--- src/rtl/byte_lane_transfer_unit.sv ---
// Byte-serial transfer engine: moves up to one word between a word-wide request
// port and an 8-bit synchronous memory, with endian lane mapping and read extension.
module byte_lane_transfer_unit #(
    parameter int DATA_WIDTH = 32,
    parameter int ADDR_WIDTH = 16,
    parameter int BIG_ENDIAN = 0,
    localparam int NB = DATA_WIDTH / 8,
    localparam int CW = $clog2(NB) + 1
) (
    input  logic                  Clock,
    input  logic                  Reset,
    input  logic                  Start,
    input  logic                  Op,
    input  logic [CW-1:0]         NumBytes,
    input  logic [ADDR_WIDTH-1:0] BaseAddr,
    input  logic [DATA_WIDTH-1:0] WrData,
    input  logic                  SignExt,
    input  logic [7:0]            MemOut,
    output logic [ADDR_WIDTH-1:0] Mem_Address,
    output logic [7:0]            Mem_Data,
    output logic                  Mem_WR,
    output logic                  Mem_CS,
    output logic                  Busy,
    output logic                  Done,
    output logic [DATA_WIDTH-1:0] RdData
);

    typedef enum logic [1:0] {IDLE, XFER, DRAIN, DONE} state_t;

    localparam logic [CW-1:0] NB_C = CW'(NB);

    state_t                state, state_next;
    logic                  op_q;
    logic                  sext_q;
    logic [CW-1:0]         n_q;
    logic [CW-1:0]         k_q;
    logic [ADDR_WIDTH-1:0] base_q;
    logic [DATA_WIDTH-1:0] wr_q;
    logic [ADDR_WIDTH-1:0] addr_q;
    logic                  cap_pend;
    logic [CW-1:0]         cap_lane;
    logic [DATA_WIDTH-1:0] acc;

    logic [CW-1:0]         n_eff;
    logic [CW-1:0]         lane;
    logic [ADDR_WIDTH-1:0] issue_addr;
    logic [DATA_WIDTH-1:0] acc_next;
    logic [DATA_WIDTH-1:0] rd_word;

    // Datapath: lane mapping, address generation and read-word assembly.
    // NOTE: every always_comb output gets a default first, so no latch can be inferred.
    always_comb begin
        n_eff      = (NumBytes == '0 || NumBytes > NB_C) ? NB_C : NumBytes;
        lane       = (BIG_ENDIAN != 0) ? (n_q - CW'(1) - k_q) : k_q;
        issue_addr = base_q + ADDR_WIDTH'(k_q);
        acc_next   = acc;
        if (cap_pend) begin
            acc_next[8*int'(cap_lane) +: 8] = MemOut;
        end
        for (int i = 0; i < DATA_WIDTH; i++) begin
            rd_word[i] = (i < 8*int'(n_q)) ? acc_next[i]
                                           : (sext_q & acc_next[8*int'(n_q)-1]);
        end
    end

    // NOTE: sequential state uses non-blocking assignments so all registers see pre-edge values.
    always_ff @(posedge Clock) begin
        if (Reset) begin
            state    <= IDLE;
            op_q     <= 1'b0;
            sext_q   <= 1'b0;
            n_q      <= NB_C;
            k_q      <= '0;
            base_q   <= '0;
            wr_q     <= '0;
            addr_q   <= '0;
            cap_pend <= 1'b0;
            cap_lane <= '0;
            acc      <= '0;
            RdData   <= '0;
        end else begin
            state    <= state_next;
            cap_pend <= (state == XFER) && !op_q;
            cap_lane <= lane;
            acc      <= acc_next;
            case (state)
                IDLE: begin
                    if (Start) begin
                        op_q   <= Op;
                        n_q    <= n_eff;
                        base_q <= BaseAddr;
                        wr_q   <= WrData;
                        sext_q <= SignExt;
                        k_q    <= '0;
                        acc    <= '0;
                    end
                end
                XFER: begin
                    k_q    <= k_q + CW'(1);
                    addr_q <= issue_addr;
                end
                DRAIN:   RdData <= rd_word;
                default: ;
            endcase
        end
    end

    always_comb begin
        state_next  = state;
        Mem_CS      = 1'b1;
        Mem_WR      = 1'b0;
        Mem_Data    = 8'h00;
        Mem_Address = addr_q;
        Busy        = (state != IDLE);
        Done        = (state == DONE);
        case (state)
            IDLE: begin
                if (Start) state_next = XFER;
            end
            XFER: begin
                Mem_CS      = 1'b0;
                Mem_WR      = op_q;
                Mem_Address = issue_addr;
                if (op_q) Mem_Data = wr_q[8*int'(lane) +: 8];
                if (k_q == n_q - CW'(1)) state_next = op_q ? DONE : DRAIN;
            end
            DRAIN:   state_next = DONE;
            DONE:    state_next = IDLE;
            default: state_next = IDLE;
        endcase
    end

endmodule

--- config.mk ---
export PLATFORM = ihp-sg13g2
export DESIGN_NAME = byte_lane_transfer_unit
export DESIGN_NICKNAME = d
export VERILOG_FILES = /design/src/rtl/byte_lane_transfer_unit.sv
export SDC_FILE = /design/constraint.sdc
export NUM_CORES = 1
export LEC_CHECK = 0
export BUFFER_PORTS_ARGS = -buffer_cell sg13g2_buf_2
export CORE_MARGIN = 30
export CORE_UTILIZATION = 57
export CTS_CLUSTER_SIZE = 6
export DETAILED_ROUTE_END_ITERATION = 8
export PLACE_DENSITY = 0.93
export SLEW_MARGIN = 0
export SYNTH_ARGS = -nofsm -noshare
export SYNTH_HDL_FRONTEND = slang
export SYNTH_SLANG_ARGS = --single-unit
--- constraint.sdc ---
create_clock -name Clock -period 1.7 [get_ports Clock]
set_clock_uncertainty 0.1 [all_clocks]
set_input_delay 0.17 -clock Clock [delete_from_list [all_inputs] [get_ports Clock]]
set_output_delay 0.17 -clock Clock [all_outputs]
set_load 0.02 [all_outputs]
--- ihp-sg13g2_excerpts/config.mk ---
# Some lines of ihp-sg13g2/config.mk
# The design's config.mk overrides what is set with ?=.
export DONT_USE_CELLS += \
sg13g2_lgcp_1 \
sg13g2_sighold \
sg13g2_slgcp_1 \
sg13g2_dfrbp_2
export IO_PLACER_V ?= Metal2
export IO_PLACER_H ?= Metal3
export CORE_MARGIN ?= 17.5
export PLACE_DENSITY ?= 0.65
export MIN_ROUTING_LAYER    ?= Metal2
export MAX_ROUTING_LAYER    ?= Metal5
--- ihp-sg13g2_excerpts/tech.lef ---
# Some lines of ihp-sg13g2/lef/sg13g2_tech.lef
LAYER Metal2
  TYPE ROUTING ;
  DIRECTION VERTICAL ;
  PITCH 0.48 ;
  WIDTH 0.20 ;
END Metal2
LAYER Metal3
  TYPE ROUTING ;
  DIRECTION HORIZONTAL ;
  PITCH 0.42 ;
  WIDTH 0.20 ;
END Metal3
LAYER Metal4
  TYPE ROUTING ;
  DIRECTION VERTICAL ;
  PITCH 0.48 ;
  WIDTH 0.20 ;
END Metal4
LAYER Metal5
  TYPE ROUTING ;
  DIRECTION HORIZONTAL ;
  PITCH 0.42 ;
  WIDTH 0.20 ;
END Metal5
# Some lines of ihp-sg13g2/lef/sg13g2_stdcell.lef
SITE CoreSite
  CLASS CORE ;
  SIZE 0.48 BY 3.78 ;
END CoreSite
--- ihp-sg13g2_excerpts/setRC.tcl ---
# Some lines of ihp-sg13g2/setRC.tcl
# Resistance in kohm and capacitance in pF, per um of wire. Final timing uses extracted values instead.
set_layer_rc -layer Metal2 -resistance 2.53519E-03 -capacitance 1.69121E-04
set_layer_rc -layer Metal3 -resistance 1.54329E-03 -capacitance 1.82832E-04
set_layer_rc -layer Metal4 -resistance 6.31424E-04 -capacitance 1.66454E-04
set_layer_rc -layer Metal5 -resistance 6.84051E-04 -capacitance 8.57431E-05
set_wire_rc -signal -resistance 2.07259E-03 -capacitance 1.73072E-04
set_wire_rc -clock -resistance 2.48603E-03 -capacitance 1.44812E-04
--- ihp-sg13g2_excerpts/cells.lib ---
/* An excerpt, not the whole library; the values are those that the flow read. It holds, for a
   selection of cell families, the type with the most total area after synthesis. It also covers
   part of the worst setup path after synthesis. Some of that path's arcs have their delay table,
   with only the index points near the path's slews and loads. Of an arc's conditions, only those
   that set its delay on the path are kept. Everything else is left out. */
/* ihp-sg13g2/lib/sg13g2_stdcell_typ_1p20V_25C.lib */
library (sg13g2_stdcell_typ_1p20V_25C) {
  delay_model : table_lookup;
  capacitive_load_unit (1,pf);
  leakage_power_unit : "1pW";
  time_unit : "1ns";
  voltage_unit : "1V";
  input_threshold_pct_fall : 50;
  input_threshold_pct_rise : 50;
  nom_temperature : 25;
  nom_voltage : 1.2;
  output_threshold_pct_fall : 50;
  output_threshold_pct_rise : 50;
  slew_lower_threshold_pct_fall : 20;
  slew_lower_threshold_pct_rise : 20;
  slew_upper_threshold_pct_fall : 80;
  slew_upper_threshold_pct_rise : 80;
  operating_conditions (sg13g2_stdcell_typ_1p20V_25C) {
    process : 1;
    temperature : 25;
    voltage : 1.2;
  }
  lu_table_template (TIMING_DELAY_7x7ds1) {
    variable_1 : input_net_transition;
    variable_2 : total_output_net_capacitance;
  }
  cell (sg13g2_a21oi_1) {
    area : 9.072;
    cell_leakage_power : 114.477;
    pin (Y) {
      direction : "output";
      function : "!((A1*A2)+B1)";
    }
    pin (A1) {
      direction : "input";
      capacitance : 0.00301392;
    }
    pin (A2) {
      direction : "input";
      capacitance : 0.00304949;
    }
    pin (B1) {
      direction : "input";
      capacitance : 0.00287829;
    }
  }
  cell (sg13g2_and2_1) {
    area : 9.072;
    cell_leakage_power : 137.61;
    pin (X) {
      direction : "output";
      function : "(A*B)";
    }
    pin (A) {
      direction : "input";
      capacitance : 0.00254256;
    }
    pin (B) {
      direction : "input";
      capacitance : 0.00253612;
    }
  }
  cell (sg13g2_buf_8) {
    area : 23.5872;
    pin (X) {
      direction : "output";
      function : "A";
      timing () {
        related_pin : "A";
        timing_sense : positive_unate;
        timing_type : combinational;
        cell_rise (TIMING_DELAY_7x7ds1) {
          index_1 ("0.0186, 0.0966");
          index_2 ("0.001, 0.1872");
          values ( \
            "0.0558704, 0.128711", \
            "0.0936785, 0.167695" \
          );
        }
      }
    }
    pin (A) {
      direction : "input";
      capacitance : 0.00856578;
    }
  }
  cell (sg13g2_dfrbpq_1) {
    area : 48.9888;
    cell_leakage_power : 510.516;
    pin (Q) {
      direction : "output";
      function : "IQ";
      timing () {
        related_pin : "CLK";
        timing_sense : non_unate;
        timing_type : rising_edge;
        cell_rise (TIMING_DELAY_7x7ds1) {
          index_1 ("0.0186, 0.0966");
          index_2 ("0.001, 0.0234");
          values ( \
            "0.156312, 0.221556", \
            "0.193883, 0.259702" \
          );
        }
      }
    }
    pin (CLK) {
      direction : "input";
      capacitance : 0.00276968;
    }
    pin (D) {
      direction : "input";
      capacitance : 0.00141962;
    }
    pin (RESET_B) {
      direction : "input";
      capacitance : 0.00508666;
    }
    ff (IQ,IQN) {
      clear : "RESET_B'";
      clocked_on : "CLK";
      next_state : "D";
    }
  }
  cell (sg13g2_mux2_1) {
    area : 18.144;
    cell_leakage_power : 246.339;
    pin (X) {
      direction : "output";
      function : "(!S*A0)+(S*A1)";
    }
    pin (A0) {
      direction : "input";
      capacitance : 0.00278055;
    }
    pin (A1) {
      direction : "input";
      capacitance : 0.00288461;
    }
    pin (S) {
      direction : "input";
      capacitance : 0.00505031;
    }
  }
  cell (sg13g2_nand2_1) {
    area : 7.2576;
    cell_leakage_power : 81.2456;
    pin (Y) {
      direction : "output";
      function : "!(A*B)";
    }
    pin (A) {
      direction : "input";
      capacitance : 0.00288593;
    }
    pin (B) {
      direction : "input";
      capacitance : 0.00297812;
    }
  }
  cell (sg13g2_nand4_1) {
    area : 10.8864;
    pin (Y) {
      direction : "output";
      function : "!(A*B*C*D)";
      timing () {
        related_pin : "A";
        timing_sense : negative_unate;
        timing_type : combinational;
        cell_fall (TIMING_DELAY_7x7ds1) {
          index_1 ("0.0186, 0.0966");
          index_2 ("0.001, 0.0234");
          values ( \
            "0.0571422, 0.23621", \
            "0.0832838, 0.269501" \
          );
        }
      }
    }
    pin (A) {
      direction : "input";
      capacitance : 0.00287103;
    }
    pin (B) {
      direction : "input";
      capacitance : 0.00301034;
    }
    pin (C) {
      direction : "input";
      capacitance : 0.00302907;
    }
    pin (D) {
      direction : "input";
      capacitance : 0.00299934;
    }
  }
  cell (sg13g2_nor4_2) {
    area : 21.7728;
    pin (Y) {
      direction : "output";
      function : "!(A+B+C+D)";
      timing () {
        related_pin : "B";
        timing_sense : negative_unate;
        timing_type : combinational;
        cell_rise (TIMING_DELAY_7x7ds1) {
          index_1 ("0.0186, 0.0966");
          index_2 ("0.001, 0.0468");
          values ( \
            "0.106402, 0.381209", \
            "0.131772, 0.407908" \
          );
        }
      }
    }
    pin (A) {
      direction : "input";
      capacitance : 0.00575888;
    }
    pin (B) {
      direction : "input";
      capacitance : 0.00571716;
    }
    pin (C) {
      direction : "input";
      capacitance : 0.00567206;
    }
    pin (D) {
      direction : "input";
      capacitance : 0.00553397;
    }
  }
  cell (sg13g2_or2_1) {
    area : 9.072;
    pin (X) {
      direction : "output";
      function : "(A+B)";
      timing () {
        related_pin : "A";
        timing_sense : positive_unate;
        timing_type : combinational;
        cell_fall (TIMING_DELAY_7x7ds1) {
          index_1 ("0.0966, 0.174, 0.3294");
          index_2 ("0.001, 0.0234");
          values ( \
            "0.122088, 0.187558", \
            "0.142595, 0.209748", \
            "0.172335, 0.242905" \
          );
        }
      }
    }
    pin (A) {
      direction : "input";
      capacitance : 0.00246875;
    }
    pin (B) {
      direction : "input";
      capacitance : 0.00229712;
    }
  }
  cell (sg13g2_xnor2_1) {
    area : 14.5152;
    pin (Y) {
      direction : "output";
      function : "!(A^B)";
      timing () {
        related_pin : "B";
        timing_sense : positive_unate;
        timing_type : combinational;
        when : "A";
        cell_rise (TIMING_DELAY_7x7ds1) {
          index_1 ("0.0966, 0.174");
          index_2 ("0.001, 0.0234");
          values ( \
            "0.100331, 0.168662", \
            "0.121679, 0.190904" \
          );
        }
      }
    }
    pin (A) {
      direction : "input";
      capacitance : 0.00562179;
    }
    pin (B) {
      direction : "input";
      capacitance : 0.00508831;
    }
  }
}
* Yosys cells after proc, flatten, opt, wreduce, memory -nomap -nowiden
Cells that the tools add are included.
** Storage, ports and cells
- Bits in registers :: 142
** Operators by class
- Shift operators :: 3
- Mux-type cells :: 51
- $lt $le $gt $ge :: 34
- Add/sub/neg operators :: 5
- Bitwise logic cells :: 1
- Equal/unequal tests :: 6
- Reductions and logical operators :: 10
** Operator list (count)
- < comparator 5 x 6 -> 1 bit (first input constant) :: 16
- 2-to-1 mux 32 bit :: 3
- < comparator 4 x 6 -> 1 bit (first input constant) :: 8
- 2-to-1 mux 1 bit :: 37
- negator 6 -> 33 bit :: 1
- variable shift 8 x 33 -> 32 bit (first input constant) :: 1
- variable part select 8 x 33 -> 32 bit :: 1
- bitwise mux 32 bit :: 1
- < comparator 32 x 7 -> 1 bit (second input constant) :: 1
- variable part select 32 x 7 -> 8 bit :: 1
- < comparator 3 x 6 -> 1 bit (first input constant) :: 4
- adder 16 x 3 -> 16 bit :: 1
- 2-to-1 mux 16 bit :: 1
- 2-to-1 mux 8 bit :: 2
- < comparator 1 x 6 -> 1 bit (first input constant) :: 2
- < comparator 2 x 6 -> 1 bit (first input constant) :: 2
- case mux 2 bit (4 select lines) :: 1
- subtractor 6 x 1 -> 7 bit (second input constant) :: 1
- 2-to-1 mux 3 bit :: 2
- case mux 3 bit (2 select lines) :: 1
- AND reduction 2 bit :: 3
- binary-select mux 1 bit (select 5 bit) :: 1
- == test 2 bit (second input constant) :: 2
- 2-to-1 mux 2 bit :: 2
- 14 further kinds :: 15

* Logic depth before layout (Yosys ltp)
- Depth in word-level cells :: 9
- Mapped depth :: 8
- Depth with buffers taken out :: 6

* Worst setup path after synthesis
OpenSTA, ideal clock, no wires.
- Path type :: reg-to-output
- From :: register base_q[4]
- To :: output port Mem_Address[15]
- Path slack :: 0.394 ns
- Arrival time :: 1.036 ns
- Stages on the path, launching flop included :: 8
- Buffers on the path :: 2
- Cell sequence :: dfrbpq_1 buf_8 nand4_1 or2_1 buf_4 nor4_2 xnor2_1 a21oi_1
** On the way
- Word-level cells in the longest chain between the ends :: 2
** Ends and longest elaborated chain
- start, declared :: line 37 : logic [ADDR_WIDTH-1:0] base_q;
- start signal, assigned :: line 91 : base_q <= BaseAddr;
- adder 16 x 3 -> 16 bit :: line 55 : issue_addr = base_q + ADDR_WIDTH'(k_q);
- 2-to-1 mux 16 bit :: line 116 : case (state)
- end, declared :: line 19 : output logic [ADDR_WIDTH-1:0] Mem_Address,
No other way between the ends.

* Final worst setup path
- From :: register base_q[5]
- To :: output port Mem_Address[10]
Same word-level chain as after synthesis.

* Cells and area after synthesis, for the excerpt's cell types
** Cells by type
- dfrbpq_1 :: count 142, area of all instances 6956.4 µm²
- nand2_1 :: count 148, area of all instances 1074.1 µm²
- a21oi_1 :: count 83, area of all instances 753.0 µm²
- mux2_1 :: count 34, area of all instances 616.9 µm²
- and2_1 :: count 54, area of all instances 489.9 µm²
- xnor2_1 :: count 10, area of all instances 145.2 µm²
- buf_8 :: count 3, area of all instances 70.8 µm²
- nor4_2 :: count 3, area of all instances 65.3 µm²
- nand4_1 :: count 5, area of all instances 54.4 µm²
- or2_1 :: count 6, area of all instances 54.4 µm²
- other types (24) :: count 261, area of all instances 2648.9 µm²
- all cells :: count 749, area of all instances 12929.3 µm²

* Slew, load and delay along the worst setup path after synthesis
OpenSTA, ideal clock, no wires.
** Start of the path
- Path type :: reg-to-output
- Clock arrival at the launching flip-flop :: 0.0000 ns
** Arcs
- dfrbpq_1 :: timing arc CLK to Q, edges rise to rise, input slew 0.0000 ns, load capacitance 0.0087 pF, cell delay 0.1698 ns
- buf_8 :: timing arc A to X, edges rise to rise, input slew 0.0467 ns, load capacitance 0.0197 pF, cell delay 0.0769 ns
- nand4_1 :: timing arc A to Y, edges rise to fall, input slew 0.0247 ns, load capacitance 0.0116 pF, cell delay 0.1438 ns
- or2_1 :: timing arc A to X, edges fall to fall, input slew 0.1644 ns, load capacitance 0.0036 pF, cell delay 0.1477 ns
- buf_4 :: timing arc A to X, edges fall to fall, input slew 0.0321 ns, load capacitance 0.0222 pF, cell delay 0.0836 ns
- nor4_2 :: timing arc B to Y, edges fall to rise, input slew 0.0322 ns, load capacitance 0.0051 pF, cell delay 0.1355 ns
- xnor2_1 :: timing arc B to Y, edges rise to rise, input slew 0.1102 ns, load capacitance 0.0062 pF, cell delay 0.1200 ns
- a21oi_1 :: timing arc A2 to Y, edges rise to fall, input slew 0.0940 ns, load capacitance 0.0200 pF, cell delay 0.1587 ns
** At the end point
- Arrival time :: 1.0359 ns
- Required time :: 1.4300 ns
- Path slack :: 0.3941 ns

==> run metrics <==
status finished, violations left; failing checks fanout limit, setup timing; routed via count 7329; cts bufs inserted roughly 50; # Taps 0; CP max-delay cell xor2_1; clock-pin transition on the worst setup and hold timing paths 30 ps; width of the die 210.6 um; crit path cell chain nand4_1, buf_2, nor3_2, nand3_1, xor2_1, buf_1, a21oi_2, buf_8; Clock Tree Root buf_8; Gate Count Post-Synth 749; total number of yosys warnings 1; fraction of final layout cells sized beyond drive strength 1 about a fifth; crit path buf inv count 3; largest net degree at the start of global routing 17; FILL cells between 700 and 800; crit end category output pin; internal power a little under 0.008 W; Metal4 WL post-DR between 4000 and 5000 um; sequential share of the synthesized area a little over half; Critical Path RT approximately 1400 ps; Tightest Pin Transition ~430 ps; IO buf count roughly 120; GRT overflow 0; dpl hpwl around 21000 um; CP max stage delay 220 ps; Leakage between 400 and 500 nW; Die Y-Extent between 200 and 250 um; fin. max-slew vios 0; vias in the first global route roughly 6800; Syn Area/Cell 17.26 um2; Critical Path AT between 1500 and 2000 ps; Routed wire per std cell around 30 um; Mapped Area approximately 13000 um2; DRC Markers 0; antenna violations before repair 0; RSZ-0062 raised after global routing true; #FFs+latches synth 142; Clk Latency, worst-skew pair about 370 ps; GPL Wtd Cong roughly 0.56; Placeable Area roughly 22000 um2; Crit Path Category flip-flop to output pin; Initial Util 58.38%; DRT Pass-1 Iters 5; placed insts around 1000; htree depth 5; Worst Setup Start Kind flip-flop; WL Metal3 between 10000 and 15000 um; first-pass GRT wire length 50900 um; post-route ant nets 0; # Max-Cap Violations 0; final cell count without fillers ~1200; CP max FO 4; I/O pins approximately 120; crit path time final approximately 2000 ps; Netlist cell types 34; Inserted Diodes 0; Num Clock Sinks between 100 and 150; power per cell area 525.3 nW/um2; CTS tree built; final worst path period share 117.7%; switching share of power 18.29%; Metal2 wire length 18190 um; GRT Util Overall between 10 and 15%; Area growth syn-to-layout 40.89%; Slew headroom 82.96%; Final setup viols 12; fin nets 1246; largest delay contributor family on the critical path simple AND/OR/NAND/NOR gates; slack of the critical path -300.9 ps; Vias/cell roughly 6.1; Clk pwr share between 40% and 50%; Die Footprint between 40000 and 50000 um2; drt total wl roughly 36000 um; clk buf depth 3; Worst VDD drop approximately 11000 uV; max-fanout violation count 1; worst hold path class primary input to flip-flop; final hold vios 0; Post-Place Worst Slack 69.63 ps; P_sw 0.001750 W; initial drt markers around 790; FP Rows 39; Min Hold Slack 22.80 ps; Reg power frac about 50%; FMAX 0.4998 GHz; combinational share of power between 7 and 8%
## layout by cell type (no fill, tap or decap), drive strengths merged, types with 11 or more instances in the layout
| cell | n |
|---|---|
| and2 | 54 |
| nand2 | 148 |
| a221oi | 36 |
| mux2 | 34 |
| dlygate4sd3 | 57 |
| nand3 | 12 |
| buf | 298 |
| dfrbpq | 142 |
| a21oi | 84 |
| inv | 55 |
| o21ai | 26 |
| nor2 | 26 |
| nor2b | 11 |
| tiehi | 142 |
## metrics by stage
step | total power (W) | area (um2) | utilization [%] | setup TNS (ps)
finish | 0.009568 | 18220 | 82.25 | -1021
global route | 0.009784 | 18220 | 82.25 | -2447
detailed placement | 0.005304 | 15040 | 67.91 | 0
global placement | 0.005281 | 15040 | 67.91 | 0
floorplan | 0.005101 | 13950 | - | 0
CTS | 0.009429 | 17850 | 80.59 | -51.42
## worst min-delay path: cells and delay by family
| family | cells | cell delay, ps |
|---|---|---|
| and+or+nand+nor | 1 | 70 |
| muxes | 1 | 130 |
| buffers and inverters | 1 | 90 |
## power groups by stage
stage / registers, W / logic (W) / clock network, W
final: 0.00474 / 0.000751 / 0.00408
after global routing: 0.00474 / 0.000799 / 0.00424
after CTS: 0.00473 / 0.000653 / 0.00405
after detailed placement: 0.00476 / 0.000543 / 0
after global placement: 0.00476 / 0.000526 / 0
after floorplan: 0.00474 / 0.000362 / 0
## area by class of cell
type | count | area [um2] | share of cell area (%)
Clock buffer | 49 | 1504 | 8.257
Tie cell | 142 | 1031 | 5.657
Timing Repair Buffer | 306 | 3179 | 17.45
Clock inverter | 14 | 76.20 | 0.4183
Sequential cell | 142 | 6975 | 38.29
Inverter | 41 | 234.1 | 1.285
Multi-Input combinational cell | 500 | 5218 | 28.65
## metal layers
| metal | vias up | part of all wire (%) | track usage [%] |
|---|---|---|---|
| Metal4 | 14 | 11 | 1.114 |
| Metal3 | 560 | 38 | 13.91 |
| Metal2 | 3369 | 50 | 26.63 |
| Metal1 | 3386 | - | - |
| Metal5 | - | 0.17 | 0 |
## synth_stat cells
| master | instances | area [um2] |
|---|---|---|
| a21o_1 | 4 | 50.80 |
| a21oi_1 | 83 | 753.0 |
| a21oi_2 | 1 | 14.52 |
| a221oi_1 | 36 | 522.5 |
| a22oi_1 | 4 | 43.39 |
| and2_1 | 54 | 489.9 |
| buf_1 | 44 | 319.3 |
| buf_2 | 12 | 108.9 |
| buf_4 | 5 | 72.58 |
| buf_8 | 3 | 70.76 |
| dfrbpq_1 | 142 | 6956 |
| dlygate4sd1_1 | 1 | 14.52 |
| inv_1 | 40 | 217.7 |
| inv_4 | 1 | 10.89 |
| mux2_1 | 34 | 616.9 |
| mux4_1 | 8 | 304.8 |
| nand2_1 | 148 | 1074 |
| nand2b_1 | 7 | 63.50 |
| nand3_1 | 12 | 108.9 |
| nand3b_1 | 5 | 63.50 |
| nand4_1 | 5 | 54.43 |
| nor2_1 | 26 | 188.7 |
| nor2b_1 | 10 | 90.72 |
| nor2b_2 | 1 | 12.70 |
| nor3_1 | 7 | 63.50 |
| nor4_1 | 3 | 32.66 |
| nor4_2 | 3 | 65.32 |
| o21ai_1 | 26 | 235.9 |
| or2_1 | 6 | 54.43 |
| or3_1 | 1 | 12.70 |
| or4_2 | 1 | 16.33 |
| tiehi | 1 | 7.258 |
| xnor2_1 | 10 | 145.2 |
| xor2_1 | 5 | 72.58 |
## worst paths after layout
| path | startpoint | endpoint | slack [ps] | depth (start not counted) |
|---|---|---|---|---|
| min reg2reg | RdData[14] | RdData[14] | 200 | 2 |
| max reg2reg | base_q[5] | addr_q[10] | -280 | 15 |
| max | base_q[5] | Mem_Address[10] | -300 | 8 |
| min | MemOut[7] | acc[15] | 20 | 3 |
## cell families (layout without fill, tap and decap cells)
logic type,Yosys count,in the layout,synth area share (%)
flops,142,142,53.80
other cells,1,142,0.05613
compound gates,154,154,12.53
buf+inv,106,410,6.301
simple gates,289,289,18.50
xor+xnor,15,15,1.684
mux,42,42,7.129
## state kept, by name (all words and copies together), names as in the netlist
register and cells:
cap_pend 1, cap_lane 3, acc 32, op_q 1, RdData 32, addr_q 16
state 2, base_q 16, k_q 3, n_q 3, sext_q 1, wr_q 32
## timing repair
item,4_1_cts,5_1_grt
hold endpoints to repair,56,0
hold buffers,57,0
setup endpoints to repair,23,26
resized for setup,28,28
pin swaps,15,27
setup buffers,25,32
Power figures use the tool's default switching activity.
